===== src/rtl/dijkstra_pkg.sv =====
// Shared types and constants for the dijkstra datapath blocks.
package dijkstra_pkg;

  localparam int unsigned DEFAULT_MADDR_WIDTH = 16;
  localparam int unsigned DEFAULT_MDATA_WIDTH = 16;

  typedef enum logic [1:0] {
    ARB_IDLE    = 2'd0,
    ARB_RD_BUSY = 2'd1,
    ARB_WR_BUSY = 2'd2
  } arb_state_t;

  localparam logic GRANT_RD = 1'b0;
  localparam logic GRANT_WR = 1'b1;

  // Round-robin tie break: the read side wins unless it was granted last.
  function automatic logic pick_read(input logic rd_req, input logic wr_req,
                                     input logic last_grant);
    return rd_req && (!wr_req || (last_grant == GRANT_WR));
  endfunction

endpackage


===== src/rtl/mem_arb_timer.sv =====
// Saturating busy-cycle counter that flags the last allowed cycle of a memory transaction.
module mem_arb_timer #(
  parameter int unsigned TIMEOUT_CYCLES = 1024,
  parameter int unsigned TIMEOUT_WIDTH  = 16
) (
  input  logic clock,
  input  logic reset,
  input  logic i_clear,
  input  logic i_enable,
  output logic o_expired_c
);

  localparam bit TIMEOUT_ON = (TIMEOUT_CYCLES != 0);
  localparam logic [TIMEOUT_WIDTH-1:0] LAST_COUNT =
    TIMEOUT_ON ? TIMEOUT_WIDTH'(TIMEOUT_CYCLES - 1) : '0;

  logic [TIMEOUT_WIDTH-1:0] r_count;

  // Stops at the expiry value instead of wrapping; held at zero when disabled.
  always_ff @(posedge clock) begin
    if (reset || i_clear || !TIMEOUT_ON) begin
      r_count <= '0;
    end else if (i_enable && (r_count != LAST_COUNT)) begin
      r_count <= r_count + TIMEOUT_WIDTH'(1);
    end
  end

  assign o_expired_c = TIMEOUT_ON && i_enable && (r_count == LAST_COUNT);

endmodule


===== src/rtl/mem_port_arbiter.sv =====
// Shares the external memory port between the edge-cache reader and the result writer,
// one registered transaction at a time, with a response timeout and sticky error flag.
module mem_port_arbiter
  import dijkstra_pkg::*;
#(
  parameter int unsigned MADDR_WIDTH    = DEFAULT_MADDR_WIDTH,
  parameter int unsigned MDATA_WIDTH    = DEFAULT_MDATA_WIDTH,
  parameter int unsigned TIMEOUT_CYCLES = 1024,
  parameter int unsigned TIMEOUT_WIDTH  = 16
) (
  input  logic                   clock,
  input  logic                   reset,
  input  logic                   rd_req,
  input  logic [MADDR_WIDTH-1:0] rd_addr,
  output logic                   rd_ack,
  output logic [MDATA_WIDTH-1:0] rd_data,
  input  logic                   wr_req,
  input  logic [MADDR_WIDTH-1:0] wr_addr,
  input  logic [MDATA_WIDTH-1:0] wr_data,
  output logic                   wr_ack,
  output logic                   xfer_err,
  output logic                   timeout_error,
  output logic                   mem_read_enable,
  output logic                   mem_write_enable,
  output logic [MADDR_WIDTH-1:0] mem_addr,
  output logic [MDATA_WIDTH-1:0] mem_write_data,
  input  logic [MDATA_WIDTH-1:0] mem_read_data,
  input  logic                   mem_read_ready,
  input  logic                   mem_write_ready
);

  arb_state_t             r_state;
  logic                   r_last_grant;
  logic                   r_rd_en;
  logic                   r_wr_en;
  logic [MADDR_WIDTH-1:0] r_addr;
  logic [MDATA_WIDTH-1:0] r_wdata;
  logic [MDATA_WIDTH-1:0] r_rd_data;
  logic                   r_rd_ack;
  logic                   r_wr_ack;
  logic                   r_xfer_err;
  logic                   r_timeout_error;

  arb_state_t             w_state_nxt;
  logic                   w_last_grant_nxt;
  logic                   w_rd_en_nxt;
  logic                   w_wr_en_nxt;
  logic [MADDR_WIDTH-1:0] w_addr_nxt;
  logic [MDATA_WIDTH-1:0] w_wdata_nxt;
  logic [MDATA_WIDTH-1:0] w_rd_data_nxt;
  logic                   w_rd_ack_nxt;
  logic                   w_wr_ack_nxt;
  logic                   w_xfer_err_nxt;
  logic                   w_timeout_error_nxt;
  logic                   w_expired;

  mem_arb_timer #(
    .TIMEOUT_CYCLES(TIMEOUT_CYCLES),
    .TIMEOUT_WIDTH (TIMEOUT_WIDTH)
  ) u_timer (
    .clock      (clock),
    .reset      (reset),
    .i_clear    (r_state == ARB_IDLE),
    .i_enable   (r_state != ARB_IDLE),
    .o_expired_c(w_expired)
  );

  always_ff @(posedge clock) begin
    if (reset) begin
      r_state         <= ARB_IDLE;
      r_last_grant    <= GRANT_WR;
      r_rd_en         <= 1'b0;
      r_wr_en         <= 1'b0;
      r_addr          <= '0;
      r_wdata         <= '0;
      r_rd_data       <= '0;
      r_rd_ack        <= 1'b0;
      r_wr_ack        <= 1'b0;
      r_xfer_err      <= 1'b0;
      r_timeout_error <= 1'b0;
    end else begin
      r_state         <= w_state_nxt;
      r_last_grant    <= w_last_grant_nxt;
      r_rd_en         <= w_rd_en_nxt;
      r_wr_en         <= w_wr_en_nxt;
      r_addr          <= w_addr_nxt;
      r_wdata         <= w_wdata_nxt;
      r_rd_data       <= w_rd_data_nxt;
      r_rd_ack        <= w_rd_ack_nxt;
      r_wr_ack        <= w_wr_ack_nxt;
      r_xfer_err      <= w_xfer_err_nxt;
      r_timeout_error <= w_timeout_error_nxt;
    end
  end

  // Requests seen during an ack cycle belong to the finishing requester and are ignored.
  always_comb begin
    w_state_nxt         = r_state;
    w_last_grant_nxt    = r_last_grant;
    w_rd_en_nxt         = r_rd_en;
    w_wr_en_nxt         = r_wr_en;
    w_addr_nxt          = r_addr;
    w_wdata_nxt         = r_wdata;
    w_rd_data_nxt       = r_rd_data;
    w_rd_ack_nxt        = 1'b0;
    w_wr_ack_nxt        = 1'b0;
    w_xfer_err_nxt      = 1'b0;
    w_timeout_error_nxt = r_timeout_error;
    case (r_state)
      ARB_IDLE: begin
        if (!r_rd_ack && !r_wr_ack) begin
          if (pick_read(rd_req, wr_req, r_last_grant)) begin
            w_state_nxt = ARB_RD_BUSY;
            w_rd_en_nxt = 1'b1;
            w_addr_nxt  = rd_addr;
          end else if (wr_req) begin
            w_state_nxt = ARB_WR_BUSY;
            w_wr_en_nxt = 1'b1;
            w_addr_nxt  = wr_addr;
            w_wdata_nxt = wr_data;
          end
        end
      end
      ARB_RD_BUSY: begin
        if (mem_read_ready || w_expired) begin
          w_state_nxt      = ARB_IDLE;
          w_rd_en_nxt      = 1'b0;
          w_rd_ack_nxt     = 1'b1;
          w_last_grant_nxt = GRANT_RD;
          if (mem_read_ready) begin
            w_rd_data_nxt = mem_read_data;
          end else begin
            w_xfer_err_nxt      = 1'b1;
            w_timeout_error_nxt = 1'b1;
          end
        end
      end
      ARB_WR_BUSY: begin
        if (mem_write_ready || w_expired) begin
          w_state_nxt      = ARB_IDLE;
          w_wr_en_nxt      = 1'b0;
          w_wr_ack_nxt     = 1'b1;
          w_last_grant_nxt = GRANT_WR;
          if (!mem_write_ready) begin
            w_xfer_err_nxt      = 1'b1;
            w_timeout_error_nxt = 1'b1;
          end
        end
      end
      default: begin
        w_state_nxt = ARB_IDLE;
        w_rd_en_nxt = 1'b0;
        w_wr_en_nxt = 1'b0;
      end
    endcase
  end

  assign rd_ack           = r_rd_ack;
  assign rd_data          = r_rd_data;
  assign wr_ack           = r_wr_ack;
  assign xfer_err         = r_xfer_err;
  assign timeout_error    = r_timeout_error;
  assign mem_read_enable  = r_rd_en;
  assign mem_write_enable = r_wr_en;
  assign mem_addr         = r_addr;
  assign mem_write_data   = r_wdata;

endmodule


===== config.mk =====
export PLATFORM = ihp-sg13g2
export DESIGN_NAME = mem_port_arbiter
export DESIGN_NICKNAME = d
export VERILOG_FILES = /design/src/rtl/dijkstra_pkg.sv /design/src/rtl/mem_arb_timer.sv /design/src/rtl/mem_port_arbiter.sv
export SDC_FILE = /design/constraint.sdc
export NUM_CORES = 1
export LEC_CHECK = 0
export BUFFER_PORTS_ARGS = -buffer_cell sg13g2_buf_4
export CAP_MARGIN = 20
export CORE_MARGIN = 22
export CORE_UTILIZATION = 55
export DETAILED_ROUTE_END_ITERATION = 8
export GPL_ROUTABILITY_DRIVEN = 0
export PLACE_DENSITY = 0.88
export RECOVER_POWER = 50
export SLEW_MARGIN = 20
export SYNTH_ARGS = -nofsm -noshare
export SYNTH_HDL_FRONTEND = slang
export SYNTH_SLANG_ARGS = --single-unit

===== constraint.sdc =====
create_clock -name clock -period 2.4 [get_ports clock]
set_clock_uncertainty 0.05 [all_clocks]
set_input_delay 0.36 -clock clock [delete_from_list [all_inputs] [get_ports clock]]
set_output_delay 0.36 -clock clock [all_outputs]
set_load 0.01 [all_outputs]

===== ihp-sg13g2_excerpts/config.mk =====
# Some lines of ihp-sg13g2/config.mk
# A value set with ?= is a default, which the design's own settings replace.
export DONT_USE_CELLS += \
sg13g2_lgcp_1 \
sg13g2_sighold \
sg13g2_slgcp_1 \
sg13g2_dfrbp_2
export MIN_ROUTING_LAYER    ?= Metal2
export MAX_ROUTING_LAYER    ?= Metal5

===== ihp-sg13g2_excerpts/tech.lef =====
# Some lines of ihp-sg13g2/lef/sg13g2_tech.lef
LAYER Metal1
  TYPE ROUTING ;
  DIRECTION HORIZONTAL ;
  PITCH 0.42 ;
  WIDTH 0.16 ;
END Metal1
LAYER Metal2
  TYPE ROUTING ;
  DIRECTION VERTICAL ;
  PITCH 0.48 ;
  WIDTH 0.20 ;
END Metal2
LAYER Metal3
  TYPE ROUTING ;
  DIRECTION HORIZONTAL ;
  PITCH 0.42 ;
  WIDTH 0.20 ;
END Metal3
LAYER Metal4
  TYPE ROUTING ;
  DIRECTION VERTICAL ;
  PITCH 0.48 ;
  WIDTH 0.20 ;
END Metal4
LAYER Metal5
  TYPE ROUTING ;
  DIRECTION HORIZONTAL ;
  PITCH 0.42 ;
  WIDTH 0.20 ;
END Metal5
# Some lines of ihp-sg13g2/lef/sg13g2_stdcell.lef
SITE CoreSite
  CLASS CORE ;
  SIZE 0.48 BY 3.78 ;
END CoreSite

===== ihp-sg13g2_excerpts/setRC.tcl =====
# Some lines of ihp-sg13g2/setRC.tcl
# Resistance in kohm and capacitance in pF, per um of wire. Final timing uses extracted values instead.
set_layer_rc -layer Metal2 -resistance 2.53519E-03 -capacitance 1.69121E-04
set_layer_rc -layer Metal3 -resistance 1.54329E-03 -capacitance 1.82832E-04
set_layer_rc -layer Metal4 -resistance 6.31424E-04 -capacitance 1.66454E-04
set_layer_rc -layer Metal5 -resistance 6.84051E-04 -capacitance 8.57431E-05
set_wire_rc -signal -resistance 2.07259E-03 -capacitance 1.73072E-04
set_wire_rc -clock -resistance 2.48603E-03 -capacitance 1.44812E-04

===== ihp-sg13g2_excerpts/cells.lib =====
/* Parts of the Liberty data used for synthesis and timing (excerpt, values as in the source). It
   holds, for a selection of cell families, the type with the most instances after synthesis (run
   1). It also covers part of the worst setup path after synthesis (run 1). Some of that path's arcs
   have their delay table, with only the index points near the path's slews and loads. Of an arc's
   conditions, only those that set its delay on the path are kept. Further tables are examples, with
   their first few index points only. Everything else is left out. */
/* ihp-sg13g2/lib/sg13g2_stdcell_typ_1p20V_25C.lib */
library (sg13g2_stdcell_typ_1p20V_25C) {
  delay_model : table_lookup;
  capacitive_load_unit (1,pf);
  leakage_power_unit : "1pW";
  time_unit : "1ns";
  voltage_unit : "1V";
  nom_temperature : 25;
  nom_voltage : 1.2;
  operating_conditions (sg13g2_stdcell_typ_1p20V_25C) {
    process : 1;
    temperature : 25;
    voltage : 1.2;
  }
  power_lut_template (POWER_7x7ds1) {
    variable_1 : input_transition_time;
    variable_2 : total_output_net_capacitance;
  }
  lu_table_template (TIMING_DELAY_7x7ds1) {
    variable_1 : input_net_transition;
    variable_2 : total_output_net_capacitance;
  }
  power_lut_template (passive_POWER_7x1ds1) {
    variable_1 : input_transition_time;
  }
  cell (sg13g2_a21oi_1) {
    area : 9.072;
    cell_leakage_power : 114.477;
    pin (Y) {
      direction : "output";
      function : "!((A1*A2)+B1)";
      max_capacitance : 0.3;
    }
    pin (A1) {
      direction : "input";
      capacitance : 0.00301392;
      rise_capacitance : 0.00298592;
      fall_capacitance : 0.00304192;
    }
    pin (A2) {
      direction : "input";
      capacitance : 0.00304949;
      rise_capacitance : 0.00309582;
      fall_capacitance : 0.00300316;
    }
    pin (B1) {
      direction : "input";
      capacitance : 0.00287829;
      rise_capacitance : 0.0029488;
      fall_capacitance : 0.00280779;
    }
  }
  cell (sg13g2_buf_2) {
    area : 9.072;
    pin (X) {
      direction : "output";
      function : "A";
      max_capacitance : 0.6;
      timing () {
        related_pin : "A";
        timing_sense : positive_unate;
        timing_type : combinational;
        cell_rise (TIMING_DELAY_7x7ds1) {
          index_1 ("0.0186, 0.0966, 0.174, 0.3294");
          index_2 ("0.001, 0.0468, 0.078, 0.1296");
          values ( \
            "0.0560683, 0.126202, 0.169967, 0.241918", \
            "0.0935084, 0.164723, 0.20844, 0.280341", \
            "0.117733, 0.190429, 0.234213, 0.306203", \
            "0.152792, 0.229717, 0.272788, 0.344359" \
          );
        }
      }
    }
    pin (A) {
      direction : "input";
      capacitance : 0.00261926;
      rise_capacitance : 0.002663;
      fall_capacitance : 0.00257552;
    }
  }
  cell (sg13g2_dfrbpq_1) {
    area : 48.9888;
    cell_leakage_power : 510.516;
    pin (Q) {
      direction : "output";
      function : "IQ";
      max_capacitance : 0.3;
    }
    pin (CLK) {
      direction : "input";
      capacitance : 0.00276968;
      rise_capacitance : 0.00296935;
      fall_capacitance : 0.00253673;
      internal_power () {
        rise_power (passive_POWER_7x1ds1) {
          index_1 ("0.0186, 0.0966, 0.174");
          values ( \
            "0.0110468, 0.0106605, 0.0106869" \
          );
        }
      }
    }
    pin (D) {
      direction : "input";
      capacitance : 0.00141962;
      rise_capacitance : 0.00140953;
      fall_capacitance : 0.00142972;
    }
    pin (RESET_B) {
      direction : "input";
      capacitance : 0.00508666;
      rise_capacitance : 0.00509659;
      fall_capacitance : 0.00507838;
    }
    ff (IQ,IQN) {
      clear : "RESET_B'";
      clocked_on : "CLK";
      next_state : "D";
    }
  }
  cell (sg13g2_inv_1) {
    area : 5.4432;
    pin (Y) {
      direction : "output";
      function : "!(A)";
      max_capacitance : 0.3;
      timing () {
        related_pin : "A";
        timing_sense : negative_unate;
        timing_type : combinational;
        cell_fall (TIMING_DELAY_7x7ds1) {
          index_1 ("0.0186, 0.0966");
          index_2 ("0.001, 0.0234, 0.039");
          values ( \
            "0.0198838, 0.0721482, 0.106608", \
            "0.0396842, 0.11785, 0.155482" \
          );
        }
      }
    }
    pin (A) {
      direction : "input";
      capacitance : 0.00286745;
      rise_capacitance : 0.0029192;
      fall_capacitance : 0.00281571;
    }
  }
  cell (sg13g2_mux2_1) {
    area : 18.144;
    pin (X) {
      direction : "output";
      function : "(!S*A0)+(S*A1)";
      max_capacitance : 0.3;
      timing () {
        related_pin : "S";
        timing_sense : negative_unate;
        timing_type : combinational;
        when : "(A0 * !A1)";
        cell_fall (TIMING_DELAY_7x7ds1) {
          index_1 ("0.0186, 0.0966, 0.174");
          index_2 ("0.001, 0.0234");
          values ( \
            "0.138607, 0.204684", \
            "0.171992, 0.237997", \
            "0.193266, 0.259153" \
          );
        }
      }
    }
    pin (A0) {
      direction : "input";
      capacitance : 0.00278055;
      rise_capacitance : 0.00282301;
      fall_capacitance : 0.00273808;
    }
    pin (A1) {
      direction : "input";
      capacitance : 0.00288461;
      rise_capacitance : 0.0029269;
      fall_capacitance : 0.00284232;
    }
    pin (S) {
      direction : "input";
      capacitance : 0.00505031;
      rise_capacitance : 0.00509659;
      fall_capacitance : 0.00500403;
    }
  }
  cell (sg13g2_nand2_1) {
    area : 7.2576;
    cell_leakage_power : 81.2456;
    pin (Y) {
      direction : "output";
      function : "!(A*B)";
      max_capacitance : 0.3;
      internal_power () {
        related_pin : "B";
        rise_power (POWER_7x7ds1) {
          index_1 ("0.0186, 0.0966");
          index_2 ("0.001, 0.0234");
          values ( \
            "0.00191815, 0.00206323", \
            "0.00176814, 0.00192937" \
          );
        }
      }
    }
    pin (A) {
      direction : "input";
      capacitance : 0.00288593;
      rise_capacitance : 0.00292764;
      fall_capacitance : 0.00284422;
    }
    pin (B) {
      direction : "input";
      capacitance : 0.00297812;
      rise_capacitance : 0.00309603;
      fall_capacitance : 0.0028602;
    }
  }
  cell (sg13g2_nor2_1) {
    area : 7.2576;
    cell_leakage_power : 82.9235;
    pin (Y) {
      direction : "output";
      function : "!(A+B)";
      max_capacitance : 0.3;
      timing () {
        related_pin : "B";
        timing_sense : negative_unate;
        timing_type : combinational;
        cell_rise (TIMING_DELAY_7x7ds1) {
          index_1 ("0.0186, 0.0966");
          index_2 ("0.001, 0.0234, 0.039");
          values ( \
            "0.0354437, 0.167884, 0.257977", \
            "0.0583183, 0.203188, 0.293381" \
          );
        }
      }
    }
    pin (A) {
      direction : "input";
      capacitance : 0.00304068;
      rise_capacitance : 0.00301218;
      fall_capacitance : 0.00306918;
    }
    pin (B) {
      direction : "input";
      capacitance : 0.00291906;
      rise_capacitance : 0.00299277;
      fall_capacitance : 0.00284534;
    }
  }
  cell (sg13g2_nor3_1) {
    area : 9.072;
    pin (Y) {
      direction : "output";
      function : "!(A+B+C)";
      max_capacitance : 0.3;
      timing () {
        related_pin : "C";
        timing_sense : negative_unate;
        timing_type : combinational;
        cell_fall (TIMING_DELAY_7x7ds1) {
          index_1 ("0.0186, 0.0966");
          index_2 ("0.001, 0.0234, 0.039");
          values ( \
            "0.0238641, 0.073307, 0.106512", \
            "0.0474234, 0.119443, 0.155677" \
          );
        }
      }
    }
    pin (A) {
      direction : "input";
      capacitance : 0.00301098;
      rise_capacitance : 0.00297013;
      fall_capacitance : 0.00305182;
    }
    pin (B) {
      direction : "input";
      capacitance : 0.00302226;
      rise_capacitance : 0.00301265;
      fall_capacitance : 0.00303188;
    }
    pin (C) {
      direction : "input";
      capacitance : 0.00289876;
      rise_capacitance : 0.00297618;
      fall_capacitance : 0.00282134;
    }
  }
  cell (sg13g2_o21ai_1) {
    area : 9.072;
    pin (Y) {
      direction : "output";
      function : "!((A1+A2)*B1)";
      max_capacitance : 0.3;
      timing () {
        related_pin : "A2";
        timing_sense : negative_unate;
        timing_type : combinational;
        cell_rise (TIMING_DELAY_7x7ds1) {
          index_1 ("0.0186, 0.0966");
          index_2 ("0.001, 0.0234");
          values ( \
            "0.0584838, 0.216364", \
            "0.0878974, 0.251992" \
          );
        }
      }
    }
    pin (A1) {
      direction : "input";
      capacitance : 0.00337155;
      rise_capacitance : 0.00346418;
      fall_capacitance : 0.00327892;
    }
    pin (A2) {
      direction : "input";
      capacitance : 0.0033406;
      rise_capacitance : 0.00352754;
      fall_capacitance : 0.00315366;
    }
    pin (B1) {
      direction : "input";
      capacitance : 0.00320963;
      rise_capacitance : 0.00329962;
      fall_capacitance : 0.00311964;
    }
  }
}

**The excerpt's cells in the synthesized netlist (run 1)**

Cells by type:

| library cell | count | area of all instances (µm²) |
|---|---|---|
| dfrbpq_1 | 73 | 3576.2 |
| nand2_1 | 68 | 493.5 |
| nor2_1 | 54 | 391.9 |
| a21oi_1 | 44 | 399.2 |
| nor3_1 | 25 | 226.8 |
| mux2_1 | 16 | 290.3 |
| o21ai_1 | 8 | 72.6 |
| buf_2 | 4 | 36.3 |
| inv_1 | 3 | 16.3 |
| other types (22) | 69 | 785.6 |
| all cells | 364 | 6288.7 |

**Cell delays on the worst setup path before layout (run 1)**

No wires, ideal clock.

- Path kind: in2reg
- Arrival at the input port: 0.3600 ns

Arcs:

| library cell | pins | transitions | slew at the input (ns) | fanout | load (pF) | arc delay (ns) | output arrival (ns) |
|---|---|---|---|---|---|---|---|
| inv_1 | A->Y | rise->fall | 0.0000 | 2 | 0.0062 | 0.0258 | 0.3858 |
| o21ai_1 | A2->Y | fall->rise | 0.0218 | 2 | 0.0052 | 0.0897 | 0.4755 |
| buf_2 | A->X | rise->rise | 0.0893 | 10 | 0.0494 | 0.1647 | 0.6402 |
| buf_2 | A->X | rise->rise | 0.1097 | 10 | 0.0468 | 0.1690 | 0.8092 |
| mux2_1 | S->X | rise->fall | 0.1046 | 1 | 0.0028 | 0.1796 | 0.9889 |
| nor2_1 | B->Y | fall->rise | 0.0344 | 1 | 0.0030 | 0.0520 | 1.0408 |
| nor3_1 | C->Y | rise->fall | 0.0522 | 1 | 0.0014 | 0.0352 | 1.0760 |

- Arrival time: 1.0760 ns
- Data required time: 2.2244 ns
- Slack: 1.1484 ns

==> results by group, run 1 <==
Status
  – Outcome: finished with violations
  – Failing checks: fanout limit

Setup path
  – Crit path cell chain: nor4_1, nor2b_1, and2_1, buf_1, buf_1, nand2_1, a21oi_1
  – Critical Path Max Stage Delay: 0.26 ns
  – Worst path bufs/invs: 2
  – Worst setup path class: reg2reg
  – Reg2reg start: r_state[1]$_SDFFE_PP0P_
  – Worst reg2reg path endpoint: mem_write_data[8]$_SDFFE_PP0P_
  – Worst path top cell family by delay: simple AND/OR/NAND/NOR gates
  – Worst path arrival time: 1.79 ns
  – Crit end category: flop
  – Critical Path Fanout Max: 8
  – CP dominant cell by count: buf_1
  – Worst EP required: 2.55 ns
  – Kind of start point of the critical path: flop
  – Critical Path Slowest Stage Cell: nor4_1
  – Worst-case reg-to-reg path depth: 7
  – Flop2flop setup slack: 0.76 ns

Global routing
  – Congestion Overflow GR: 0
  – Vias in the first global route: 3,216
  – Total track usage: 9.13%
  – Largest net degree at the start of global routing: 17
  – Initial antenna violation count: 0
  – First-pass GRT wire length: 22,600 um

Power and ir drop
  – P_int: 2410 uW
  – PD cells: 340 nW/um2
  – Clk pwr share: 28.3%
  – Combinational Power Share: 11.4%
  – Pleak: 0.218 uW
  – Net Sw Frac: 18.1%
  – Sequential Power Share: 60.2%
  – Sw Pwr: 535 uW
  – Peak VDD IR: 3.87 mV

STA
  – Post-layout min period: 1.64 ns
  – Max-slew violations: 0
  – Tcrit/Tclk final: 68.5%
  – Fin Setup TNS: 0 ns
  – Slew HR: 86.5%
  – Final setup violation count: 0
  – RSZ-0062 raised after global routing: false
  – FMAX: 608 MHz
  – Worst slew pin tran: 0.339 ns
  – Max-fanout violation count: 1
  – Hold Violations, Final: 0

Synthesis
  – Unique cell type count in the Yosys netlist: 31
  – Avg Inst Size Synth: 17.3 um2
  – #FFs+latches synth: 73
  – Ys Warns: 1
  – Register area share after synthesis: 56.9%
  – Cells after synthesis: 364
  – Syn Std Cell Area: 6290 um2

Detailed routing
  – DRT Pass-1 Iters: 4
  – Routed WL per cell: 25.3 um
  – # DRC: 0
  – Post-Route WL: 14,800 um
  – Via density: 5.50
  – Initial DRC Count: 165
  – Vias: 3,217
  – Final ANT Viol Nets: 0

Floorplan
  – Total core area: 11,300 um2
  – Die area: 22,800 um2
  – Number of well taps: 0
  – Row count: 28
  – Top Ports: 124
  – Die H: 151 um
  – Die Span X: 151 um
  – Initial Util: 55.8%

Clock network
  – Clk root buf: buf_4
  – Clock buffer depth: 2
  – Post-CTS resize count: 0
  – Num CTS Buffers: 17
  – Skew-Pair Late Insertion Delay: 0.33 ns
  – H-Tree Depth: 4
  – Clock net sink count: 73
  – Clock slew at the register clock pins of the worst setup and hold paths: 0.03 ns
  – Post-CTS Setup Inserts: 0
  – Hold buffer count at cts: 0
  – CTS tree: built

Hold path
  – Min-delay src: wr_data[14]
  – Hold Path Sink: mem_write_data[14]$_SDFFE_PP0P_
  – HP Class: in2reg
  – WHS Path Cells: 3

Final layout
  – Share of cells above drive strength 1: 15.6%
  – Final Util: 76.9%
  – ANT cells: 0
  – # nets final: 650
  – Area Overhead vs Synth: 37.9%

Placed design
  – PortBufs: 123
  – Dpl hpwl: 11,800 um

Run
  – Max-cap check violation count: 0
[sequential cells by signal, indices dropped and copies added, names as in the netlist, 2 cells and up]
register         count
mem_addr            16
mem_write_data      16
r_state              2
rd_data             16
u_timer.r_count     16
[Yosys cell counts]
| cell type | count | area, um2 |
|---|---|---|
| o21ai_1 | 8 | 72.6 |
| nand4_1 | 6 | 65.3 |
| or2_1 | 2 | 18.1 |
| tiehi | 1 | 7.26 |
| xnor2_1 | 1 | 14.5 |
| buf_1 | 13 | 94.3 |
| a21oi_1 | 44 | 399 |
| dfrbpq_1 | 73 | 3580 |
| nor3_1 | 25 | 227 |
| buf_2 | 4 | 36.3 |
| nand3_1 | 6 | 54.4 |
| a21o_1 | 1 | 12.7 |
| buf_4 | 2 | 29.0 |
| nor2_1 | 54 | 392 |
| nand2b_1 | 4 | 36.3 |
| and3_1 | 2 | 25.4 |
| buf_8 | 3 | 70.8 |
| or3_1 | 2 | 25.4 |
| inv_1 | 3 | 16.3 |
| and4_1 | 1 | 14.5 |
| nand2_1 | 68 | 494 |
| nor3_2 | 2 | 32.7 |
| or2_2 | 1 | 10.9 |
| nor2b_1 | 4 | 36.3 |
| mux2_1 | 16 | 290 |
| and2_1 | 5 | 45.4 |
| a221oi_1 | 1 | 14.5 |
| nor4_2 | 2 | 43.5 |
| xor2_1 | 7 | 102 |
| nor4_1 | 2 | 21.8 |
| nand2_2 | 1 | 10.9 |
[how the worst max path moves through the flow]
stage | from | to | slack [ns] | depth (start not counted)
floorplan | wr_req | mem_addr[12]$_SDFFE_PP0P_ | 1.15 | 7
global placement | wr_req | mem_addr[8]$_SDFFE_PP0P_ | 0.68 | 8
detailed placement | wr_req | mem_addr[9]$_SDFFE_PP0P_ | 0.57 | 8
CTS | r_last_grant$_SDFFE_PP1P_ | mem_addr[14]$_SDFFE_PP0P_ | 0.79 | 6
global route | r_state[1]$_SDFFE_PP0P_ | mem_write_data[9]$_SDFFE_PP0P_ | 0.57 | 7
finish | r_state[1]$_SDFFE_PP0P_ | mem_write_data[8]$_SDFFE_PP0P_ | 0.76 | 7
[kinds of logic after synthesis]
family / after synthesis / share of synthesized area [%]
buffers and inverters: 25 / 3.92
AOI/OAI and AO/OA: 54 / 7.93
DFF: 73 / 56.9
and+or+nand+nor: 187 / 24.7
other: 1 / 0.115
muxes: 16 / 4.62
xor gates and xnor gates: 8 / 1.85
[power by group through the flow]
stage	clock network, uW	registers (uW)	logic, uW
6_report	835	1770	337
5_1_grt	897	1780	372
4_1_cts	853	1780	375
3_5_place_dp	0	1800	368
3_3_place_gp	0	1790	357
2_1_floorplan	0	1800	168
[per-stage QoR]
stage               worst slack (ns)  hold WS (ns)  total power [uW]  cell area (um2)  cells
finish                         0.757         0.148              2950             8670    585
global route                   0.569         0.119              3050             8670    585
CTS                            0.794         0.131              3010             8970    585
detailed placement             0.566         0.237              2160             8540    561
global placement               0.684         0.226              2150             8540    561
floorplan                       1.15         0.214              1970             6810    436
[cell type report]
type | instances | area (um2)
inverters | 3 | 16.3
clock inverters | 7 | 38.1
clock buffers | 17 | 392
multi-input cells | 265 | 2450
repair buffers | 147 | 1670
flip-flops and latches | 73 | 3580
fillers | 482 | 2610
tie cells | 73 | 530
[metal layers]
metal	track usage [%]	wire, um	vias to the layer above
Metal3	12.9	6050	92
Metal5	0	0	-
Metal4	0.334	590	0
Metal1	-	-	1651
Metal2	24.8	8160	1474
[cells in the final DEF, fill, tap and decap left out]
cell type | netlist | routed
a21oi_1 | 44 | 44
nor2_1 | 54 | 54
nor3_1 | 25 | 25
and3_1 | 2 | 2
inv_1 | 3 | 10
nand2b_1 | 4 | 4
nor4_2 | 2 | 1
a221oi_1 | 1 | 1
or3_1 | 2 | 2
dlygate4sd2_1 | 0 | 14
xor2_1 | 7 | 7
nand2_1 | 68 | 68
nand3_1 | 6 | 6
dfrbpq_1 | 73 | 73
buf_4 | 2 | 70
nor4_1 | 2 | 3
nand2_2 | 1 | 1
a21o_1 | 1 | 1
buf_1 | 13 | 64
nor2b_1 | 4 | 4
xnor2_1 | 1 | 1
or2_2 | 1 | 1
nand4_1 | 6 | 6
o21ai_1 | 8 | 8
or2_1 | 2 | 2
mux2_1 | 16 | 16
nor3_2 | 2 | 2
buf_8 | 3 | 16
tiehi | 1 | 73
and2_1 | 5 | 5
and4_1 | 1 | 1
[worst min-delay path, delay by kind of cell]
kind / cells / cell delay [ns]
buffers and inverters: 1 / 0.06
AO/OA/AOI/OAI: 1 / 0.05
AND/OR/NAND/NOR: 1 / 0.03
No activity file was read; power rests on OpenSTA's default activity.
==> run 2: changes to the inputs <==
--- a/config.mk
+++ b/config.mk
@@ -5,13 +5,14 @@
 export SDC_FILE = /design/constraint.sdc
 export NUM_CORES = 1
 export LEC_CHECK = 0
+export ABC_AREA = 1
 export BUFFER_PORTS_ARGS = -buffer_cell sg13g2_buf_4
 export CAP_MARGIN = 20
 export CORE_MARGIN = 22
-export CORE_UTILIZATION = 55
+export CORE_UTILIZATION = 46
 export DETAILED_ROUTE_END_ITERATION = 8
 export GPL_ROUTABILITY_DRIVEN = 0
-export PLACE_DENSITY = 0.88
+export PLACE_DENSITY = 0.79
 export RECOVER_POWER = 50
 export SLEW_MARGIN = 20
 export SYNTH_ARGS = -nofsm -noshare
==> constraint.sdc (replaced) <==
create_clock -name clock -period 1.5 [get_ports clock]
set_clock_uncertainty 0.05 [all_clocks]
set_input_delay 0.225 -clock clock [delete_from_list [all_inputs] [get_ports clock]]
set_output_delay 0.225 -clock clock [all_outputs]
set_load 0.01 [all_outputs]
==> run 2 against run 1 <==
Compared with the run above: the run still ends with fanout limit unresolved; critical path depth rose by 1; critical endpoint is now mem_addr[11]$_SDFFE_PP0P_; critical path type unchanged; maximum frequency is 23% higher; die area increased by 9.8%; final area rose by 4.1%; clock power grew 59%; core utilization decreased by 6.9 points; combinational power rose by 62%; sequential cell count is the same; first-iteration DRC count shrank 6.1%; synthesized cell count increased by 0.82%; clock-buffer cell count stayed put; highest routed layer unchanged; setup slack got worse by 0.60 ns.
==> results by group, run 2 <==
STA
  – Final hold slack: 0.0187 ns (-0.129 ns)
  – Tcrit/Tclk final: 89.4% (+21 points)
  – RSZ-0062 raised after global routing: false
  – Slew HR: 91.0% (+4.5 points)
  – Post-layout min period: 1.34 ns (-0.302 ns)
  – Fin Setup TNS: 0 ns (unchanged)
  – Worst slew pin tran: 0.226 ns (-0.113 ns)
  – Max-slew violations: 0 (unchanged)
  – FMAX: 746 MHz (+23%)
  – Hold Violations, Final: 0 (unchanged)
  – Final setup violation count: 0 (unchanged)
  – Max-fanout violation count: 1 (unchanged)

Placed design
  – Dpl hpwl: 11,600 um (-2.2%)
  – PortBufs: 123 (unchanged)

Synthesis
  – Largest cells by area after synthesis: dfrbpq_1 60%, a21oi_1 10%, o21ai_1 6.1%, nand2_1 5.7%, inv_1 5.0%
  – Unique cell type count in the Yosys netlist: 27 (-13%)
  – Top-count cell post-synth: dfrbpq_1
  – Register area share after synthesis: 59.7% (+2.8 points)
  – Ys Warns: 1 (unchanged)
  – Area leader, netlist: dfrbpq_1
  – Main synth FF type: dfrbpq_1
  – #FFs+latches synth: 73 (unchanged)
  – Avg Inst Size Synth: 16.3 um2 (-5.5%)
  – Synth top cells by count: 73 x dfrbpq_1, 67 x a21oi_1, 55 x inv_1
  – Share of the synthesized area in the top cell type: 59.7% (+2.8 points)
  – Syn Std Cell Area: 5990 um2 (-4.7%)
  – Cells after synthesis: 367 (+0.82%)

Status
  – Failing checks: fanout limit
  – Outcome: finished with violations

Detailed routing
  – # DRC: 0 (unchanged)
  – Final ANT Viol Nets: 0 (unchanged)
  – Routed WL per cell: 23.5 um (-7.2%)
  – DRT Pass-1 Iters: 4 (unchanged)
  – Via density: 5.07 (-7.8%)
  – Vias: 3,205 (-0.37%)
  – Post-Route WL: 14,800 um (+0.26%)
  – Initial DRC Count: 155 (-6.1%)

Setup path
  – Critical Path Fanout Max: 8 (unchanged)
  – Worst EP required: 1.65 ns (-0.90 ns)
  – Worst path bufs/invs: 3 (+1)
  – Crit path depth: 8 (+1)
  – Crit path cell chain: inv_1, nand2_1, nor2_1, inv_2, nor2_2, buf_1, a22oi_1, a21oi_1
  – Worst path arrival time: 1.49 ns (-0.30 ns)
  – Critical Path Max Stage Delay: 0.21 ns (-0.05 ns)
  – Crit end category: flop
  – Worst path top cell family by delay: simple AND/OR/NAND/NOR gates
  – Kind of start point of the critical path: flop
  – Critical Path Slowest Stage Cell: dfrbpq_1
  – Worst setup path class: reg2reg
  – Worst-case reg-to-reg path depth: 8 (+1)

Clock network
  – CTS tree: built
  – Post-CTS resize count: 0 (unchanged)
  – Clock net sink count: 73 (unchanged)
  – H-Tree Depth: 4 (unchanged)
  – Clk root buf: buf_4
  – Num CTS Buffers: 17 (unchanged)
  – Clock buffer depth: 2 (unchanged)
  – Clock slew at the register clock pins of the worst setup and hold paths: 0.03 ns (about the same)
  – Skew-Pair Late Insertion Delay: 0.33 ns (about the same)

Floorplan
  – Die H: 158 um (+4.8%)
  – Initial Util: 46.5% (-9.3 points)
  – Row count: 30 (+7.1%)
  – Number of well taps: 0 (unchanged)
  – Top Ports: 124 (unchanged)
  – Total core area: 12,900 um2 (+14%)
  – Die area: 25,000 um2 (+9.8%)
  – Die Span X: 158 um (+4.8%)

Power and ir drop
  – Clk pwr share: 28.2% (about the same)
  – P_int: 3870 uW (+61%)
  – Peak VDD IR: 4.73 mV (+22%)
  – Net Sw Frac: 18.0% (-0.18 points)
  – Combinational Power Share: 11.6% (+0.2 points)
  – Sw Pwr: 848 uW (+59%)
  – Pleak: 0.302 uW (+38%)
  – Sequential Power Share: 60.3% (about the same)
  – PD cells: 523 nW/um2 (+54%)

Global routing
  – Initial antenna violation count: 0 (unchanged)
  – First-pass GRT wire length: 21,500 um (-4.8%)
  – Congestion Overflow GR: 0 (unchanged)
  – Largest net degree at the start of global routing: 17 (unchanged)
  – Vias in the first global route: 3,247 (+0.96%)
  – Total track usage: 7.94% (-1.2 points)

Hold path
  – WHS Path Cells: 3 (unchanged)
  – HP Class: in2reg

Final layout
  – Area Overhead vs Synth: 50.5%
  – ANT cells: 0 (unchanged)
  – Share of cells above drive strength 1: 15.5% (-0.049 points)
  – # nets final: 697 (+7.2%)
  – Most frequent cells in the layout: 73 x dfrbpq_1, 73 x tiehi, 73 x buf_1

Run
  – Max-cap check violation count: 0 (unchanged)
==> run 2: cell types whose count changed after synthesis, sizes merged, moves of 18 or more <==
cell   change
inv       +55
nor3      -19
nor2      -35
o21ai     +32
nand2     -18
a21oi     +24
==> run 2: area by class of cell <==
type,count,area (um2)
clock buffers,17,392
clock inverters,7,38.1
fillers,619,3880
inverters,58,325
multi-input cells,218,1940
flip-flops and latches,73,3580
tie cells,73,530
repair buffers,186,2220
==> run 2: path summary, 6_finish.rpt <==
check	start	to	slack, ns
setup reg to reg	r_state[1]$_SDFFE_PP0P_	mem_addr[11]$_SDFFE_PP0P_	0.16
hold / removal	mem_read_data[15]	rd_data[15]$_SDFFE_PP0P_	0.02
setup / recovery	r_state[1]$_SDFFE_PP0P_	mem_addr[11]$_SDFFE_PP0P_	0.16
hold reg to reg	u_timer.r_count[2]$_SDFFE_PP0P_	u_timer.r_count[2]$_SDFFE_PP0P_	0.25
==> run 2: routing by layer <==
metal / vias up / GRT usage [%] / routed length (um)
Metal1: 1723 / - / -
Metal2: 1405 / 21.2 / 8520
Metal3: 77 / 11.7 / 5830
Metal4: 0 / 0 / 495
Metal5: - / 0 / 0
==> run 2: repair_timing <==
item	4_1_cts	5_1_grt
setup buffers	0	0
hold endpoints to repair	14	15
hold buffers	14	15
==> run 2: worst register-to-register path: cells and delay by family, from the launching register on <==
family,cells,stage delay (ns)
buffers and inverters,3,0.38
flip-flops,1,0.21
AND/OR/NAND/NOR,3,0.40
AO/OA/AOI/OAI,2,0.17
==> run 2: kinds of logic after synthesis <==
| kind of cell | share of synthesized area (%) |
|---|---|
| AOI/OAI and AO/OA | 19.4 |
| xor gates and xnor gates | 0.484 |
| buffers and inverters | 7.72 |
| DFF | 59.7 |
| other | 0.121 |
| and+or+nand+nor | 12.7 |
==> run 2: power groups by stage <==
stage / clock [uW] / combinational (uW) / sequential [uW]
5_1_grt: 1450 / 601 / 2850
3_5_place_dp: 0 / 546 / 2880
2_1_floorplan: 0 / 208 / 2890
4_1_cts: 1360 / 572 / 2850
3_3_place_gp: 0 / 533 / 2870
6_report: 1330 / 546 / 2850
==> run 2: through the flow <==
stage | total power (uW) | cells | cell area (um2) | utilization (%) | setup WS (ns)
6_report | 4720 | 632 | 9020 | 70.0 | 0.159
5_1_grt | 4900 | 632 | 9020 | 70.0 | 0.00667
4_1_cts | 4780 | 617 | 9070 | 70.3 | 0.160
3_5_place_dp | 3420 | 579 | 8420 | 65.2 | 0.184
3_3_place_gp | 3410 | 579 | 8420 | 65.2 | 0.232
2_1_floorplan | 3090 | 439 | 6520 | - | 0.365
==> run 3: changes to the inputs <==
--- a/config.mk
+++ b/config.mk
@@ -5,14 +5,13 @@
 export SDC_FILE = /design/constraint.sdc
 export NUM_CORES = 1
 export LEC_CHECK = 0
-export ABC_AREA = 1
 export BUFFER_PORTS_ARGS = -buffer_cell sg13g2_buf_4
 export CAP_MARGIN = 20
 export CORE_MARGIN = 22
-export CORE_UTILIZATION = 46
+export CORE_UTILIZATION = 47
 export DETAILED_ROUTE_END_ITERATION = 8
 export GPL_ROUTABILITY_DRIVEN = 0
-export PLACE_DENSITY = 0.79
+export PLACE_DENSITY = 0.87
 export RECOVER_POWER = 50
 export SLEW_MARGIN = 20
 export SYNTH_ARGS = -nofsm -noshare
==> run 3 against run 2 <==
Compared with the run above: the flow still finishes with violations (fanout limit); non-clock buffer count is 21 lower; clock-buffer cell count stayed put; register-to-register slack worse by 0.02 ns; combinational power is 3% higher; sequential power hardly changed; worst hold slack worse by 0.0079 ns; maximum frequency is 1.4% lower; via count is 0.72% lower; clock power hardly changed; critical path type unchanged; largest cell class unchanged.
==> results by group, run 3 (same netlist as run 1, synthesis figures left out) <==
STA
  – Max-slew violations: 0 (unchanged)
  – Hold Violations, Final: 0 (unchanged)
  – RSZ-0062 raised after global routing: false
  – FMAX: 735 MHz (-1.4%)
  – Tcrit/Tclk final: 90.7% (+1.3 points)
  – Post-layout min period: 1.36 ns (+0.0197 ns)
  – Slew HR: 88.9% (-2.1 points)
  – Worst slew pin tran: 0.279 ns (+0.0535 ns)
  – Fin Setup TNS: 0 ns (unchanged)
  – Final setup violation count: 0 (unchanged)
  – Max-fanout violation count: 1 (unchanged)

Clock network
  – Num CTS Buffers: 17 (unchanged)
  – CTS tree: built
  – H-Tree Depth: 4 (unchanged)
  – Clock slew at the register clock pins of the worst setup and hold paths: 0.04 ns (about the same)
  – Clk root buf: buf_4
  – Post-CTS Setup Inserts: 0 (unchanged)
  – Clock buffer depth: 2 (unchanged)
  – Skew-Pair Late Insertion Delay: 0.33 ns (about the same)
  – Clock net sink count: 73 (unchanged)

Setup path
  – Worst reg2reg path endpoint: mem_write_data[9]$_SDFFE_PP0P_
  – Kind of start point of the critical path: flop
  – Worst path arrival time: 1.51 ns (+0.02 ns)
  – Crit end category: flop
  – Flop2flop setup slack: 0.14 ns (-0.02 ns)
  – Worst setup path class: reg2reg
  – Worst-case reg-to-reg path depth: 6 (-2)
  – Critical Path Fanout Max: 8 (unchanged)
  – Worst EP required: 1.64 ns (about the same)
  – Reg2reg start: r_state[0]$_SDFFE_PP0P_

Final layout
  – Area Overhead vs Synth: 42.6%
  – Design area: 8970 um2 (-0.60%)
  – Most frequent cells in the layout: 73 x dfrbpq_1, 73 x tiehi, 70 x buf_4
  – Final Util: 68.7% (-1.3 points)
  – Share of cells above drive strength 1: 15.4% (-0.083 points)
  – # nets final: 668 (-4.2%)
  – ANT cells: 0 (unchanged)

Hold path
  – HP Class: in2reg
  – Hold Path Sink: mem_write_data[14]$_SDFFE_PP0P_
  – WHS Path Cells: 3 (unchanged)
  – Min-delay src: wr_data[14]

Placed design
  – Dpl hpwl: 11,900 um (+3.0%)
  – PortBufs: 123 (unchanged)
  – Placed inst area: 8570 um2 (+1.8%)

Global routing
  – Vias in the first global route: 3,155 (-2.8%)
  – Congestion Overflow GR: 0 (unchanged)
  – Total track usage: 7.80% (-0.14 points)
  – First-pass GRT wire length: 22,200 um (+3.2%)
  – Initial antenna violation count: 0 (unchanged)
  – Largest net degree at the start of global routing: 17 (unchanged)

Detailed routing
  – WL Metal3: 5950 um (+2.1%)
  – Metal4 Wirelength: 418 um (-16%)
  – Initial DRC Count: 131 (-15%)
  – # DRC: 0 (unchanged)
  – Final ANT Viol Nets: 0 (unchanged)
  – Via density: 5.28 (+4.1%)
  – Routed WL per cell: 24.6 um (+4.9%)
  – Vias: 3,182 (-0.72%)
  – Metal2 wire length: 8480 um (-0.47%)
  – DRT Pass-1 Iters: 6 (+2)
  – Post-Route WL: 14,800 um (about the same)

Power and ir drop
  – Peak VDD IR: 13.3 mV (+180%)
  – PD cells: 530 nW/um2 (+1.3%)
  – Pleak: 0.316 uW (+4.6%)

Floorplan
  – Die Span X: 160 um (+0.95%)
  – Initial Util: 48.1% (+1.7 points)
  – Die area: 25,500 um2 (+1.9%)
  – Die H: 160 um (+0.95%)
  – Row count: 30 (unchanged)
  – Total core area: 13,100 um2 (+1.3%)
  – Top Ports: 124 (unchanged)
  – Number of well taps: 0 (unchanged)

Status
  – Outcome: finished with violations
  – Failing checks: fanout limit

Run
  – Max-cap check violation count: 0 (unchanged)
==> run 3: worst max path at each step <==
stage	startpoint	to	slack, ns	depth (start not counted)
floorplan	u_timer.r_count[2]$_SDFFE_PP0P_	r_last_grant$_SDFFE_PP1P_	0.33	6
global placement	wr_req	mem_addr[13]$_SDFFE_PP0P_	0.16	8
detailed placement	wr_req	mem_addr[0]$_SDFFE_PP0P_	0.11	8
CTS	r_state[0]$_SDFFE_PP0P_	mem_write_data[9]$_SDFFE_PP0P_	0.12	6
global route	r_state[0]$_SDFFE_PP0P_	mem_write_data[9]$_SDFFE_PP0P_	0.01	6
finish	r_state[0]$_SDFFE_PP0P_	mem_write_data[9]$_SDFFE_PP0P_	0.14	6
==> run 3: metal layers <==
layer   part of all wire [%]  vias up  track usage, %
Metal1                     -     1686               -
Metal2                    57     1434            21.1
Metal3                    40       62            11.2
Metal4                   2.8        0           0.142
Metal5                     0        -               0
==> run 3: worst max-delay path, cell delays in order, from the launching register on <==
cell and delay [ns]:
dfrbpq_1 0.22, nor4_2 0.17, nor2b_1 0.17, and2_1 0.22, buf_1 0.21, nand2_1 0.09
a21oi_1 0.09
==> run 3: repair_timing <==
| item | CTS | global route |
|---|---|---|
| hold buffers | 1 | 14 |
| hold endpoints to repair | 2 | 14 |
| resized for setup | 0 | 0 |
==> run 3: per-stage QoR <==
stage	hold WS, ns	cells	setup WS, ns	total power (uW)
global route	0.00138	603	0.0103	4930
CTS	0.000177	589	0.120	4830
floorplan	0.214	436	0.326	3150
finish	0.0108	603	0.139	4760
global placement	0.229	564	0.165	3450
detailed placement	0.232	564	0.108	3470
==> run 3: power by group <==
group	switching [uW]	internal, uW	total, uW
Combinational	292	272	565
Sequential	42.3	2800	2840
Clock	534	817	1350
Total	868	3890	4760
==> run 3: cell type report <==
cell class              count  area (um2)
clock buffers              17         392
fillers                   613        4090
tie cells                  73         530
flip-flops and latches     73        3580
multi-input cells         265        2460
repair buffers            165        1960
clock inverters             7        38.1
inverters                   3        16.3
